**src/rtl/cu_mc_pkg.sv**
```systemverilog
// cu_mc shared types: states, opcodes,
// mux encodings and the decoded control word.
package cu_mc_pkg;

  typedef enum logic [2:0] {
    RST, INF, EX0, MW, EXN, HLT
  } cu_mc_state_t;

  typedef enum logic [6:0] {
    OP_MOVA = 7'b0000000,
    OP_INC  = 7'b0000001,
    OP_ADD  = 7'b0000010,
    OP_SUB  = 7'b0000101,
    OP_AND  = 7'b0001000,
    OP_OR   = 7'b0001001,
    OP_XOR  = 7'b0001010,
    OP_NOT  = 7'b0001011,
    OP_MOVB = 7'b0001100,
    OP_SHR  = 7'b0001101,
    OP_SHL  = 7'b0001110,
    OP_LD   = 7'b0010000,
    OP_IOR  = 7'b0010001,
    OP_SHN  = 7'b0011101,
    OP_ST   = 7'b0100000,
    OP_IOW  = 7'b0100001,
    OP_ADI  = 7'b1000010,
    OP_LDI  = 7'b1001100,
    OP_BRZ  = 7'b1100000,
    OP_BRN  = 7'b1100001,
    OP_JMP  = 7'b1110000,
    OP_HAL  = 7'b1111111
  } opcode_t;

  localparam logic [1:0] PS_HOLD = 2'b00;
  localparam logic [1:0] PS_INC  = 2'b01;
  localparam logic [1:0] PS_BR   = 2'b10;
  localparam logic [1:0] PS_JMP  = 2'b11;

  localparam logic [1:0] MD_FU  = 2'b00;
  localparam logic [1:0] MD_MEM = 2'b01;
  localparam logic [1:0] MD_IO  = 2'b10;

  localparam logic [3:0] FS_SHR = 4'b1101;

  typedef struct packed {
    logic [3:0] fs;
    logic       mb;
    logic [1:0] md;
    logic       iom;
    logic       rw;
    logic [1:0] ps;
    logic       wen;
    logic       mem;
    logic       shn;
    logic       hal;
    logic       ill;
  } ctrl_t;

endpackage

```
**src/rtl/cu_mc_if.sv**
```systemverilog
// cu_mc bundle: instruction/flags/handshake
// in, datapath control word out.
interface cu_mc_if #(
  parameter int REG_AW = 3,
  parameter int RS_FW  = 4
);
  localparam int INS_W = 7 + 3 * REG_AW;

  logic [INS_W-1:0]   ins_in;
  logic               z_in;
  logic               n_in;
  logic               mem_rdy;
  logic               go_in;
  logic               il_out;
  logic [1:0]         ps_out;
  logic               rw_out;
  logic [3*RS_FW-1:0] rs_out;
  logic               mm_out;
  logic [1:0]         md_out;
  logic               mb_out;
  logic [3:0]         fs_out;
  logic               wen_out;
  logic               iom_out;
  logic               mem_req_out;
  logic               halted_out;
  logic               illegal_out;

  modport master (
    input  ins_in, z_in, n_in,
    input  mem_rdy, go_in,
    output il_out, ps_out, rw_out,
    output rs_out, mm_out, md_out,
    output mb_out, fs_out, wen_out,
    output iom_out, mem_req_out,
    output halted_out, illegal_out
  );

  modport slave (
    output ins_in, z_in, n_in,
    output mem_rdy, go_in,
    input  il_out, ps_out, rw_out,
    input  rs_out, mm_out, md_out,
    input  mb_out, fs_out, wen_out,
    input  iom_out, mem_req_out,
    input  halted_out, illegal_out
  );
endinterface

```
**src/rtl/cu_mc_decode.sv**
```systemverilog
// Opcode to control word, shared by the
// execute and memory-wait states.
import cu_mc_pkg::*;

module cu_mc_decode (
  input  logic [6:0] op_i,
  input  logic       z_i,
  input  logic       n_i,
  output ctrl_t      ctrl_o
);

  // ALU ops write back and step the PC
  always_comb begin
    ctrl_o     = '0;
    ctrl_o.fs  = op_i[3:0];
    ctrl_o.rw  = 1'b1;
    ctrl_o.ps  = PS_INC;
    ctrl_o.wen = 1'b1;
    unique case (op_i)
      OP_MOVA, OP_INC, OP_ADD, OP_SUB,
      OP_AND, OP_OR, OP_XOR, OP_NOT,
      OP_MOVB, OP_SHR, OP_SHL: ;
      OP_ADI, OP_LDI: ctrl_o.mb = 1'b1;
      OP_LD: begin
        ctrl_o.md  = MD_MEM;
        ctrl_o.mem = 1'b1;
      end
      OP_ST: begin
        ctrl_o.rw  = 1'b0;
        ctrl_o.wen = 1'b0;
        ctrl_o.mem = 1'b1;
      end
      OP_IOR: begin
        ctrl_o.md  = MD_IO;
        ctrl_o.iom = 1'b1;
      end
      OP_IOW: begin
        ctrl_o.rw  = 1'b0;
        ctrl_o.iom = 1'b1;
      end
      OP_SHN: ctrl_o.shn = 1'b1;
      OP_BRZ: begin
        ctrl_o.rw = 1'b0;
        ctrl_o.ps = z_i ? PS_BR : PS_INC;
      end
      OP_BRN: begin
        ctrl_o.rw = 1'b0;
        ctrl_o.fs = 4'b0000;
        ctrl_o.ps = n_i ? PS_BR : PS_INC;
      end
      OP_JMP: begin
        ctrl_o.rw = 1'b0;
        ctrl_o.ps = PS_JMP;
      end
      OP_HAL: begin
        ctrl_o.rw  = 1'b0;
        ctrl_o.ps  = PS_HOLD;
        ctrl_o.hal = 1'b1;
      end
      default: begin
        ctrl_o.rw  = 1'b0;
        ctrl_o.ill = 1'b1;
      end
    endcase
  end

endmodule

```
**src/rtl/cu_mc.sv**
```systemverilog
// Multi-cycle control unit: fetch, execute,
// memory wait, counted shift, halt.
import cu_mc_pkg::*;

module cu_mc #(
  parameter int REG_AW = 3,
  parameter int RS_FW  = 4
) (
  input  logic    clk,
  input  logic    rst_n,
  cu_mc_if.master bus
);

  localparam int INS_W = 7 + 3 * REG_AW;

  cu_mc_state_t      state_q, state_d;
  logic [REG_AW-1:0] cnt_q, cnt_d;

  logic [6:0]        op;
  logic [REG_AW-1:0] dr, sa, sb;
  ctrl_t             c;

  logic               il, rw, mb, wen;
  logic               iom, mreq, halted, ill;
  logic [1:0]         ps, md;
  logic [3:0]         fs;
  logic [3*RS_FW-1:0] rs;

  assign op = bus.ins_in[INS_W-1 -: 7];
  assign dr = bus.ins_in[3*REG_AW-1 -: REG_AW];
  assign sa = bus.ins_in[2*REG_AW-1 -: REG_AW];
  assign sb = bus.ins_in[REG_AW-1:0];

  cu_mc_decode u_dec (
    .op_i   (op),
    .z_i    (bus.z_in),
    .n_i    (bus.n_in),
    .ctrl_o (c)
  );

  // state and shift counter registers
  always_ff @(posedge clk or negedge rst_n) begin
    if (!rst_n) begin
      state_q <= RST;
      cnt_q   <= '0;
    end else begin
      state_q <= state_d;
      cnt_q   <= cnt_d;
    end
  end

  // next state and control outputs
  always_comb begin
    state_d = state_q;
    cnt_d   = cnt_q;
    il      = 1'b0;
    ps      = PS_HOLD;
    rw      = 1'b0;
    rs      = '0;
    md      = MD_FU;
    mb      = 1'b0;
    fs      = 4'b0000;
    wen     = 1'b1;
    iom     = 1'b0;
    mreq    = 1'b0;
    halted  = 1'b0;
    ill     = 1'b0;
    unique case (state_q)
      RST: state_d = INF;
      INF: begin
        mreq = 1'b1;
        il   = bus.mem_rdy;
        if (bus.mem_rdy) state_d = EX0;
      end
      EX0, MW: begin
        rs = {RS_FW'(dr), RS_FW'(sa),
              RS_FW'(sb)};
        fs = c.fs;
        mb = c.mb;
        md = c.md;
        iom = c.iom;
        rw = c.rw;
        ps = c.ps;
        state_d = INF;
        unique case (1'b1)
          c.mem: begin
            mreq = 1'b1;
            if (bus.mem_rdy) begin
              wen = c.wen;
            end else begin
              rw = 1'b0;
              ps = PS_HOLD;
              state_d = MW;
            end
          end
          c.shn: begin
            if (sb == '0) begin
              rw = 1'b0;
            end else begin
              cnt_d = sb - REG_AW'(1);
              if (sb != REG_AW'(1)) begin
                ps = PS_HOLD;
                state_d = EXN;
              end
            end
          end
          c.hal: state_d = HLT;
          c.ill: ill = 1'b1;
          default: ;
        endcase
      end
      EXN: begin
        rw = 1'b1;
        rs = {RS_FW'(dr), RS_FW'(dr),
              RS_FW'(sb)};
        fs = FS_SHR;
        cnt_d = cnt_q - REG_AW'(1);
        if (cnt_q == REG_AW'(1)) begin
          ps = PS_INC;
          state_d = INF;
        end
      end
      HLT: begin
        halted = 1'b1;
        if (bus.go_in) begin
          ps = PS_INC;
          state_d = INF;
        end
      end
      default: state_d = RST;
    endcase
  end

  assign bus.il_out      = il;
  assign bus.ps_out      = ps;
  assign bus.rw_out      = rw;
  assign bus.rs_out      = rs;
  assign bus.mm_out      = 1'b0;
  assign bus.md_out      = md;
  assign bus.mb_out      = mb;
  assign bus.fs_out      = fs;
  assign bus.wen_out     = wen;
  assign bus.iom_out     = iom;
  assign bus.mem_req_out = mreq;
  assign bus.halted_out  = halted;
  assign bus.illegal_out = ill;

endmodule

```
**src/flat_wrapper.sv**
```systemverilog
// flat-port wrapper written by rule: the top's interface ports become plain ports
module cu_mc_flat 
#(
  parameter int REG_AW = 3,
  parameter int RS_FW  = 4
)
  (clk, rst_n, bus_ins_in, bus_z_in, bus_n_in, bus_mem_rdy, bus_go_in, bus_il_out, bus_ps_out, bus_rw_out, bus_rs_out, bus_mm_out, bus_md_out, bus_mb_out, bus_fs_out, bus_wen_out, bus_iom_out, bus_mem_req_out, bus_halted_out, bus_illegal_out);
  cu_mc_if #(.REG_AW(REG_AW), .RS_FW(RS_FW)) bus_i ();
  input  logic clk;
  input  logic rst_n;
  input wire logic [$bits(bus_i.ins_in)-1:0] bus_ins_in;
  input wire logic [$bits(bus_i.z_in)-1:0] bus_z_in;
  input wire logic [$bits(bus_i.n_in)-1:0] bus_n_in;
  input wire logic [$bits(bus_i.mem_rdy)-1:0] bus_mem_rdy;
  input wire logic [$bits(bus_i.go_in)-1:0] bus_go_in;
  output wire logic [$bits(bus_i.il_out)-1:0] bus_il_out;
  output wire logic [$bits(bus_i.ps_out)-1:0] bus_ps_out;
  output wire logic [$bits(bus_i.rw_out)-1:0] bus_rw_out;
  output wire logic [$bits(bus_i.rs_out)-1:0] bus_rs_out;
  output wire logic [$bits(bus_i.mm_out)-1:0] bus_mm_out;
  output wire logic [$bits(bus_i.md_out)-1:0] bus_md_out;
  output wire logic [$bits(bus_i.mb_out)-1:0] bus_mb_out;
  output wire logic [$bits(bus_i.fs_out)-1:0] bus_fs_out;
  output wire logic [$bits(bus_i.wen_out)-1:0] bus_wen_out;
  output wire logic [$bits(bus_i.iom_out)-1:0] bus_iom_out;
  output wire logic [$bits(bus_i.mem_req_out)-1:0] bus_mem_req_out;
  output wire logic [$bits(bus_i.halted_out)-1:0] bus_halted_out;
  output wire logic [$bits(bus_i.illegal_out)-1:0] bus_illegal_out;
  assign bus_i.ins_in = bus_ins_in;
  assign bus_i.z_in = bus_z_in;
  assign bus_i.n_in = bus_n_in;
  assign bus_i.mem_rdy = bus_mem_rdy;
  assign bus_i.go_in = bus_go_in;
  assign bus_il_out = bus_i.il_out;
  assign bus_ps_out = bus_i.ps_out;
  assign bus_rw_out = bus_i.rw_out;
  assign bus_rs_out = bus_i.rs_out;
  assign bus_mm_out = bus_i.mm_out;
  assign bus_md_out = bus_i.md_out;
  assign bus_mb_out = bus_i.mb_out;
  assign bus_fs_out = bus_i.fs_out;
  assign bus_wen_out = bus_i.wen_out;
  assign bus_iom_out = bus_i.iom_out;
  assign bus_mem_req_out = bus_i.mem_req_out;
  assign bus_halted_out = bus_i.halted_out;
  assign bus_illegal_out = bus_i.illegal_out;
  cu_mc #(.REG_AW(REG_AW), .RS_FW(RS_FW)) u_core (.clk(clk), .rst_n(rst_n), .bus(bus_i));
endmodule
```
**config.mk**
```make
export PLATFORM = ihp-sg13g2
export DESIGN_NAME = cu_mc_flat
export DESIGN_NICKNAME = d
export VERILOG_FILES = /design/src/rtl/cu_mc_pkg.sv /design/src/rtl/cu_mc_if.sv /design/src/rtl/cu_mc_decode.sv /design/src/rtl/cu_mc.sv /design/src/flat_wrapper.sv
export SDC_FILE = /design/constraint.sdc
export NUM_CORES = 1
export LEC_CHECK = 0
export BUFFER_PORTS_ARGS = -buffer_cell sg13g2_buf_2
export CAP_MARGIN = 20
export CORE_ASPECT_RATIO = 1.2
export CORE_MARGIN = 20
export CORE_UTILIZATION = 28
export DETAILED_ROUTE_END_ITERATION = 8
export GPL_ROUTABILITY_DRIVEN = 0
export PLACE_DENSITY = 0.61
export SLEW_MARGIN = 30
export SYNTH_ARGS = -nofsm -noshare
export SYNTH_HDL_FRONTEND = slang
export SYNTH_SLANG_ARGS = --single-unit
```
**constraint.sdc**
```tcl
create_clock -name clk -period 1.6 [get_ports clk]
set_input_delay 0.24 -clock clk [delete_from_list [all_inputs] [get_ports clk]]
set_output_delay 0.24 -clock clk [all_outputs]
set_load 0.02 [all_outputs]
```
==> results.toml, run 1 <==
[sta]
hold_violations = 0
clock_skew_ns = 0.001655
finalCritPeriodShare = 0.8712
slew_viol_final = 0
rsz0062_at_grt = "false"
fin_crit_ns = 1.394
finalSetupViolations = 0
drv_fanout = 0
worst-slew-pin-transition_ns = 0.2540
timing.slew.headroom = 0.8987
fin_ws_ns = 0.2060
fmax_mhz = 717.4
setup_tns_ns = 0

[pwr]
power_density_mw_per_mm2 = 268.6
power_uw = 521.5
leakage_nw = 200.0
ir_drop_v = 0.001061

[final_layout]
multi_input_area_sq_mm = 0.001070
nNetsFinal = 206
antennaDiodeCount = 0
nFillCells = 355
area_delta_synth_final_pct = 28.76
drive_above_1_share = 0.2857
seq_area_sq_um = 293.9

[routing]
ant_nets = 0
vias = 1048
totalWireLength_mm = 4.354
dr.pass1.iters = 4
wl_metal3_mm = 1.746
routed-wl-metal4_um = 63
wl_per_cell_um = 23.92
drtIter0Drc = 74
vias_per_cell = 5.758
wl_metal2_mm = 2.544
drcViolationCount = 0

[setup_path]
worst_r2r_path_depth = 5
start_kind = "flip-flop"
r2r-end = "u_core.cnt_q[0]$_DFFE_PN0P_"
worst_ep_required_time_ns = 1.36
setup.worst_path.class = "flip-flop to primary output"
worst_setup_path_end_kind = "primary output"
r2r-start = "u_core.state_q[1]$_DFFE_PN0P_"
crit_arrival_ns = 1.15
reg2reg_slack_ns = 0.57
cp_max_fo = 5

[floorplanning]
dieHeight_um = 120.4
num_tap_cells = 0
fp.dieW_um = 107.0
rows = 20
die-area_sq_mm = 0.01288
ios = 51
core_sq_mm = 0.005044
start_util = 0.2989

[placement]
hpwl_mm = 3.736
place_worst_setup_slack_ns = 0.2706
port_buffers = 46

[global_route]
grt_overflow = 0
grt_use_total = 0.04681
grt_pass1_vias = 1069
antenna_found_initial = 0
grt_pass1_wl_mm = 6.559
grt_max_degree = 9

[synthesis]
synth_compound_area_frac = 0.2430
yosysWarnings = 1
synth_xor_area_frac = 0.01926
muxShareOfSynthArea = 0.01204
synth_cells = 134
seq_area_frac_synth = 0.1950
netlist_top_cells_area = "dfrbpq_1 (19%), o21ai_1 (7.2%), a21oi_1 (6.6%)"
synth_cell_types = 31
netlist.area_leader.share = 0.1950
synth_simple_gate_area_frac = 0.4357
synth_largest_area_cell = "dfrbpq_1"
avgSynthCellArea_sq_um = 11.25
syn-cell-area_sq_mm = 0.001508
synth-seq-cells = 6
synth_comb_area_leader = "simple AND/OR/NAND/NOR gates"

[clock_tree]
clockRootBuffer = "buf_4"
cts_tree = "built"
clk_path_buf_depth = 2
postCtsSetupBuffers = 0
hold_buffers = 0
htreeDepth = 1
cts_resized = 0
clock_latency_ns = 0.15
clk_pin_slew_worst_paths_ns = 0.03
numCtsBuffers = 3
clkSinkCount = 6

[flow_run]
cap_violations = 0

[worst_hold_path]
hold_path.class = "input pin to asynchronous set/reset pin"

[status]
status = "completed"
==> where the power goes <==
group	internal (mW)	switching, mW
combinational	0.0789	0.108
sequential	0.223	0.0125
clock	0.0681	0.0311
total	0.370	0.152
==> routing by layer <==
layer | GRT usage | up-vias | share of wire
Metal5 | 0 | - | 0
Metal4 | 0 | 0 | 0.014
Metal3 | 0.06765 | 20 | 0.40
Metal2 | 0.1267 | 462 | 0.58
Metal1 | - | 566 | -
==> worst max-delay path by stage <==
| stage | startpoint | end | slack (ns) | cells past startpoint |
|---|---|---|---|---|
| 2_1_floorplan | bus_ins_in[10] | bus_wen_out | 0.33 | 5 |
| 3_3_place_gp | bus_ins_in[12] | bus_rw_out | 0.28 | 6 |
| 3_5_place_dp | bus_ins_in[11] | bus_wen_out | 0.27 | 6 |
| 4_1_cts | u_core.state_q[1]$_DFFE_PN0P_ | bus_wen_out | 0.22 | 5 |
| 5_1_grt | u_core.state_q[1]$_DFFE_PN0P_ | bus_wen_out | 0.13 | 5 |
| 6_report | u_core.state_q[2]$_DFFE_PN0P_ | bus_wen_out | 0.21 | 5 |
==> critical path, cell delays in order, from the launching register on <==
cell      delay, ns
dfrbpq_1       0.20
nand2b_1       0.19
or2_1          0.18
nor2_1         0.15
nand4_1        0.15
buf_2          0.13
==> sequential cells by signal, indices dropped and copies added, names as in the netlist <==
| signal | flops |
|---|---|
| u_core.cnt_q | 3 |
| u_core.state_q | 3 |
==> layout by cell type (no fill, tap or decap), drive strengths merged <==
cell | netlist | final
buf | 10 | 55
o21ai | 12 | 12
nor2 | 12 | 12
and2 | 11 | 11
a21oi | 11 | 11
nand2b | 8 | 8
nand2 | 8 | 8
inv | 8 | 8
nor3 | 8 | 8
a22oi | 6 | 6
dfrbpq | 6 | 6
or2 | 5 | 5
a21o | 5 | 5
nor4 | 5 | 5
tielo | 1 | 4
nor2b | 3 | 3
nand3 | 3 | 3
or4 | 2 | 2
a221oi | 2 | 2
and3 | 2 | 2
xnor2 | 1 | 1
or3 | 1 | 1
mux2 | 1 | 1
nand4 | 1 | 1
nand3b | 1 | 1
xor2 | 1 | 1
==> final cells by class <==
type,count,share of cell area
tie,4,0.01495
clock buffer,3,0.02243
sequential,6,0.1514
inverter,8,0.02243
timing repair buffer,52,0.2374
multi-input combinational,109,0.5514
==> stage by stage <==
step / hold slack [ns] / utilization / std cells / area (sq um)
after floorplan: 0.2795 / - / 137 / 1530
final: 0.3087 / 0.3849 / 182 / 1941
after detailed placement: 0.3048 / 0.3763 / 179 / 1898
after global routing: 0.3110 / 0.3849 / 182 / 1941
after global placement: 0.3013 / 0.3763 / 179 / 1898
after CTS: 0.3113 / 0.3849 / 182 / 1941
==> cell families (layout without fill, tap and decap cells) <==
logic type | Yosys count | in the layout
buffers and inverters | 18 | 63
multiplexers | 1 | 1
other | 1 | 4
AO/OA/AOI/OAI | 36 | 36
AND/OR/NAND/NOR | 70 | 70
flip-flops | 6 | 6
XOR/XNOR | 2 | 2
==> synthesized netlist by cell type <==
master,instances
o21ai_1,12
a21o_1,5
and2_1,11
a22oi_1,6
buf_1,7
a221oi_1,2
inv_1,8
nor3_2,1
nand3b_1,1
and3_1,2
xnor2_1,1
nor3_1,7
or3_1,1
nand3_1,3
nor4_1,4
nor2_1,11
tielo,1
nand4_1,1
a21oi_1,11
nor2_2,1
buf_2,2
or4_1,2
nor4_2,1
nand2b_1,8
dfrbpq_1,6
buf_8,1
xor2_1,1
nor2b_1,3
or2_1,5
nand2_1,8
mux2_1,1
No activity file was read; power rests on OpenSTA's default activity.
==> inputs of run 2 (changes only) <==
--- a/config.mk
+++ b/config.mk
@@ -13,6 +13,7 @@
 export DETAILED_ROUTE_END_ITERATION = 8
 export GPL_ROUTABILITY_DRIVEN = 0
 export PLACE_DENSITY = 0.61
+export REMOVE_ABC_BUFFERS = 1
 export SLEW_MARGIN = 30
 export SYNTH_ARGS = -nofsm -noshare
 export SYNTH_HDL_FRONTEND = slang
==> constraint.sdc (replaced) <==
create_clock -name clk -period 1.3 [get_ports clk]
set_input_delay 0.195 -clock clk [delete_from_list [all_inputs] [get_ports clk]]
set_output_delay 0.195 -clock clk [all_outputs]
set_load 0.02 [all_outputs]
==> results.toml, run 2 (synthesis gave the netlist of run 1 again) <==
[clock_tree]
clockRootBuffer = "buf_4"
numCtsBuffers = 3
clk_path_buf_depth = 2
clk_pin_slew_worst_paths_ns = 0.03
hold_buffers = 0
clock_latency_ns = 0.16
htreeDepth = 1
cts_tree = "built"
clkSinkCount = 6

[sta]
whs_ns = 0.2611
hold_violations = 0
fin_crit_ns = 1.227
setup_tns_ns = 0
fmax_mhz = 815.1
finalSetupViolations = 0
finalCritPeriodShare = 0.9438
rsz0062_at_grt = "false"
drv_fanout = 0
timing.slew.headroom = 0.9244
slew_viol_final = 0
clock_skew_ns = 0.001479
worst-slew-pin-transition_ns = 0.1896

[pwr]
ir_drop_v = 0.001195
clkPwrFrac = 0.192
power.switching_uw = 189.5
leakage_nw = 193.3
power_density_mw_per_mm2 = 326.5
p_seq_frac = 0.446
internal_power_uw = 458.9
switching_share = 0.2922
combinationalPowerShare = 0.362

[placement]
port_buffers = 46
hpwl_mm = 3.870

[routing]
wl_metal3_mm = 1.753
vias = 1074
wl_per_cell_um = 23.41
drcViolationCount = 0
vias_per_cell = 5.743
routed-wl-metal4_um = 195
drtIter0Drc = 43
ant_nets = 0
wl_metal2_mm = 2.428
totalWireLength_mm = 4.378
dr.pass1.iters = 4

[floorplanning]
num_tap_cells = 0
rows = 20
dieHeight_um = 120.4
core_sq_mm = 0.005044
fp.dieW_um = 107.0
start_util = 0.2989
die-area_sq_mm = 0.01288
ios = 51

[status]
status = "completed"

[final_layout]
nFillCells = 369
layout.cells.most_common_list = "buf_2 (46), o21ai_1 (12), and2_1 (11), a21oi_1 (11), buf_1 (11)"
antennaDiodeCount = 0
multi_input_area_sq_mm = 0.001080
area_delta_synth_final_pct = 31.77
seq_area_sq_um = 293.9
nNetsFinal = 211
top_regs = "u_core.cnt_q: 3 flops, u_core.state_q: 3 flops"
utilization = 0.3939
final_common_cell = "buf_2"
drive_above_1_share = 0.2941

[global_route]
grt_overflow = 0
antenna_found_initial = 0
grt_use_total = 0.04747
grt_pass1_wl_mm = 6.537
grt_pass1_vias = 1039
grt_max_degree = 9

[worst_hold_path]
hold_path.class = "input pin to asynchronous set/reset pin"

[flow_run]
cap_violations = 0

[setup_path]
worst_ep_required_time_ns = 1.11
crit_arrival_ns = 1.03
setup.worst_path.class = "flip-flop to primary output"
start_kind = "flip-flop"
cp_max_fo = 7
worst_setup_path_end_kind = "primary output"
==> run 2: cell types whose count changed in the layout (fill, tap and decap cells not counted), sizes merged <==
cell	before	now
buf	55	60
==> run 2: power by group through the flow <==
stage | sequential (mW) | combinational (mW) | clock (mW)
floorplan | 0.287 | 0.132 | 0
global placement | 0.291 | 0.232 | 0
detailed placement | 0.291 | 0.234 | 0
CTS | 0.289 | 0.235 | 0.127
global route | 0.292 | 0.259 | 0.134
finish | 0.290 | 0.235 | 0.124
==> run 2: timing repair <==
item | in CTS | in global routing
gates resized for setup | 0 | 3
setup buffers | 0 | 0
endpoints found under the setup margin | 0 | 9
==> run 2: area by class of cell <==
type	count	area share
clock buffers	3	0.02192
inverters	8	0.02192
multi-input cells	109	0.5434
flip-flops and latches	6	0.1479
tie cells	4	0.01461
repair buffers	57	0.2502
==> run 2: per-stage QoR <==
step	instances	instance area (sq um)	total power [mW]	setup slack [ns]
2_1_floorplan	127	1437	0.4189	0.1898
3_3_place_gp	184	1934	0.5233	0.1051
3_5_place_dp	184	1934	0.5255	0.07633
4_1_cts	187	1978	0.6516	0.01162
5_1_grt	187	1987	0.6848	0.007444
6_report	187	1987	0.6486	0.07309
==> run 2: worst max-delay path: stages (launching register included) <==
cell      delay, ns
dfrbpq_1       0.20
nand2b_1       0.14
or2_2          0.21
o21ai_1        0.12
a21o_1         0.10
buf_2          0.10
==> run 2: routing by layer <==
layer / track usage / up-vias / share of wire
Metal5: 0 / - / 0
Metal4: 0.001521 / 0 / 0.045
Metal3: 0.06794 / 35 / 0.40
Metal2: 0.1278 / 463 / 0.55
Metal1: - / 576 / -
==> run 2: worst paths after layout <==
check,startpoint,to,slack (ns),depth (start not counted)
min in group clk,bus_mem_rdy,u_core.state_q[1]$_DFFE_PN0P_,0.27,3
min reg2reg,u_core.cnt_q[0]$_DFFE_PN0P_,u_core.cnt_q[0]$_DFFE_PN0P_,0.32,1
max reg2reg,u_core.state_q[2]$_DFFE_PN0P_,u_core.cnt_q[2]$_DFFE_PN0P_,0.32,5
max in group asynchronous,rst_n,u_core.state_q[1]$_DFFE_PN0P_,1.02,1
min,rst_n,u_core.cnt_q[0]$_DFFE_PN0P_,0.26,1
max,u_core.state_q[1]$_DFFE_PN0P_,bus_ps_out[0],0.07,5
==> inputs of run 3 (changes only) <==
--- a/config.mk
+++ b/config.mk
@@ -6,13 +6,12 @@
 export NUM_CORES = 1
 export LEC_CHECK = 0
 export BUFFER_PORTS_ARGS = -buffer_cell sg13g2_buf_2
-export CAP_MARGIN = 20
-export CORE_ASPECT_RATIO = 1.2
-export CORE_MARGIN = 20
-export CORE_UTILIZATION = 28
+export CAP_MARGIN = 40
+export CORE_AREA = 20 20 83 86
 export DETAILED_ROUTE_END_ITERATION = 8
+export DIE_AREA = 0 0 103 106
 export GPL_ROUTABILITY_DRIVEN = 0
-export PLACE_DENSITY = 0.61
+export PLACE_DENSITY = 0.77
 export REMOVE_ABC_BUFFERS = 1
 export SLEW_MARGIN = 30
 export SYNTH_ARGS = -nofsm -noshare
==> results.toml, run 3 (synthesis gave the netlist of run 1 again) <==
[status]
status = "completed"

[clock_tree]
clockRootBuffer = "buf_2"
htreeDepth = 1
clock_latency_ns = 0.14
numCtsBuffers = 3
clkSinkCount = 6
clk_pin_slew_worst_paths_ns = 0.04
clk_path_buf_depth = 2
hold_buffers = 0
cts_tree = "built"

[routing]
totalWireLength_mm = 4.259
vias = 1080
drtIter0Drc = 93
vias_per_cell = 5.775
dr.pass1.iters = 4
ant_nets = 0
wl_per_cell_um = 22.78
drcViolationCount = 0

[pwr]
leakage_nw = 118.1
combinationalPowerShare = 0.384
power.switching_uw = 185.3
power_uw = 603.7
switching_share = 0.3069
p_seq_frac = 0.479
power_density_mw_per_mm2 = 305.5
ir_drop_v = 0.002195
internal_power_uw = 418.3
clkPwrFrac = 0.137

[setup_path]
setup.worst_path.class = "flip-flop to primary output"
critPathTopFamily = "simple AND/OR/NAND/NOR gates"
crit_arrival_ns = 1.02
cp_max_fo = 6
worst_ep_required_time_ns = 1.11
worst-path-buf-inv = 1
path_cells = "nand2b_1, or2_2, o21ai_1, a21o_1, buf_2"
slowest_delay_ns = 0.24
slowest_stage = "dfrbpq_1"
start_kind = "flip-flop"
worst_setup_path_end_kind = "primary output"

[final_layout]
final_common_cell = "buf_2"
top_regs = "u_core.cnt_q: 3 flops, u_core.state_q: 3 flops"
nFillCells = 251
area_delta_synth_final_pct = 31.05
fin_cells = 187
multi_input_area_sq_mm = 0.001085
nNetsFinal = 211
drive_above_1_share = 0.2995
layout.cells.most_common_list = "buf_2 (49), o21ai_1 (12), and2_1 (11), a21oi_1 (11), buf_1 (11)"
antennaDiodeCount = 0
seq_area_sq_um = 293.9
final_area_sq_mm = 0.001976

[sta]
fin_crit_ns = 1.219
fin_ws_ns = 0.08081
setup_tns_ns = 0
drv_fanout = 0
worst-slew-pin-transition_ns = 0.1802
finalSetupViolations = 0
finalCritPeriodShare = 0.9378
timing.slew.headroom = 0.9281
clock_skew_ns = 0.003720
rsz0062_at_grt = "true"
hold_violations = 0
slew_viol_final = 0
fmax_mhz = 820.2

[floorplanning]
num_tap_cells = 0
die-area_sq_mm = 0.01092
ios = 51
dieHeight_um = 106
rows = 16
start_util = 0.3995
fp.dieW_um = 103
core_sq_mm = 0.003774

[flow_run]
cap_violations = 0

[global_route]
metal4_usage = 0
use_metal3 = 0.07439
grt_pass1_vias = 1048
grt_max_degree = 9
grt_pass1_wl_mm = 6.516
antenna_found_initial = 0
gr-usage-metal2 = 0.1480
grt_overflow = 0
grt_use_total = 0.05279
top_usage_layer = "Metal2"

[placement]
placed_area_sq_mm = 0.001905
placedCellCount = 180
place_worst_setup_slack_ns = 0.05173
port_buffers = 46
hpwl_mm = 3.640

[worst_hold_path]
hold_path.class = "input pin to flip-flop"
-- run 3: worst paths after layout --
kind	start	end	slack, ns	cells past startpoint
max	u_core.state_q[2]$_DFFE_PN0P_	bus_ps_out[0]	0.08	5
min in group asynchronous	rst_n	u_core.state_q[2]$_DFFE_PN0P_	0.28	1
min	bus_mem_rdy	u_core.state_q[1]$_DFFE_PN0P_	0.27	3
min reg2reg	u_core.cnt_q[0]$_DFFE_PN0P_	u_core.cnt_q[0]$_DFFE_PN0P_	0.33	1
max reg2reg	u_core.state_q[1]$_DFFE_PN0P_	u_core.cnt_q[0]$_DFFE_PN0P_	0.33	5
max in group asynchronous	rst_n	u_core.cnt_q[0]$_DFFE_PN0P_	1.00	1
-- run 3: area by class of cell --
cell class                      instances  area share
Clock buffer                            3     0.01377
Timing Repair Buffer                   57      0.2516
Sequential cell                         6      0.1488
Inverter                                8     0.02204
Tie cell                                4     0.01469
Multi-Input combinational cell        109      0.5491
-- run 3: repair_timing --
action / in CTS / in global routing
gates resized for setup: 0 / 4
setup endpoints to repair: 0 / 14
setup buffers: 0 / 4
-- run 3: metal layers --
metal	wire, um	part of all wire
Metal2	2499	0.59
Metal3	1626	0.38
Metal4	133	0.031
Metal5	0	0
-- run 3: worst min-delay path, cell delays in order --
cell and delay, ns:
buf_2 0.07, nand3b_1 0.07, nand2b_1 0.04
-- run 3: power groups by stage --
stage                     clock network (mW)  logic [mW]  registers (mW)
after floorplan                            0       0.132           0.287
after global placement                     0       0.226           0.291
after detailed placement                   0       0.229           0.291
after CTS                             0.0868       0.229           0.289
after global routing                  0.0926       0.254           0.293
final                                 0.0827       0.232           0.289
-- run 3: per-stage QoR --
| step | hold WS, ns | utilization |
|---|---|---|
| after floorplan | 0.2796 | - |
| after global routing | 0.2675 | 0.5236 |
| after detailed placement | 0.3168 | 0.5048 |
| after CTS | 0.2632 | 0.5120 |
| final | 0.2701 | 0.5236 |
| after global placement | 0.3127 | 0.5048 |
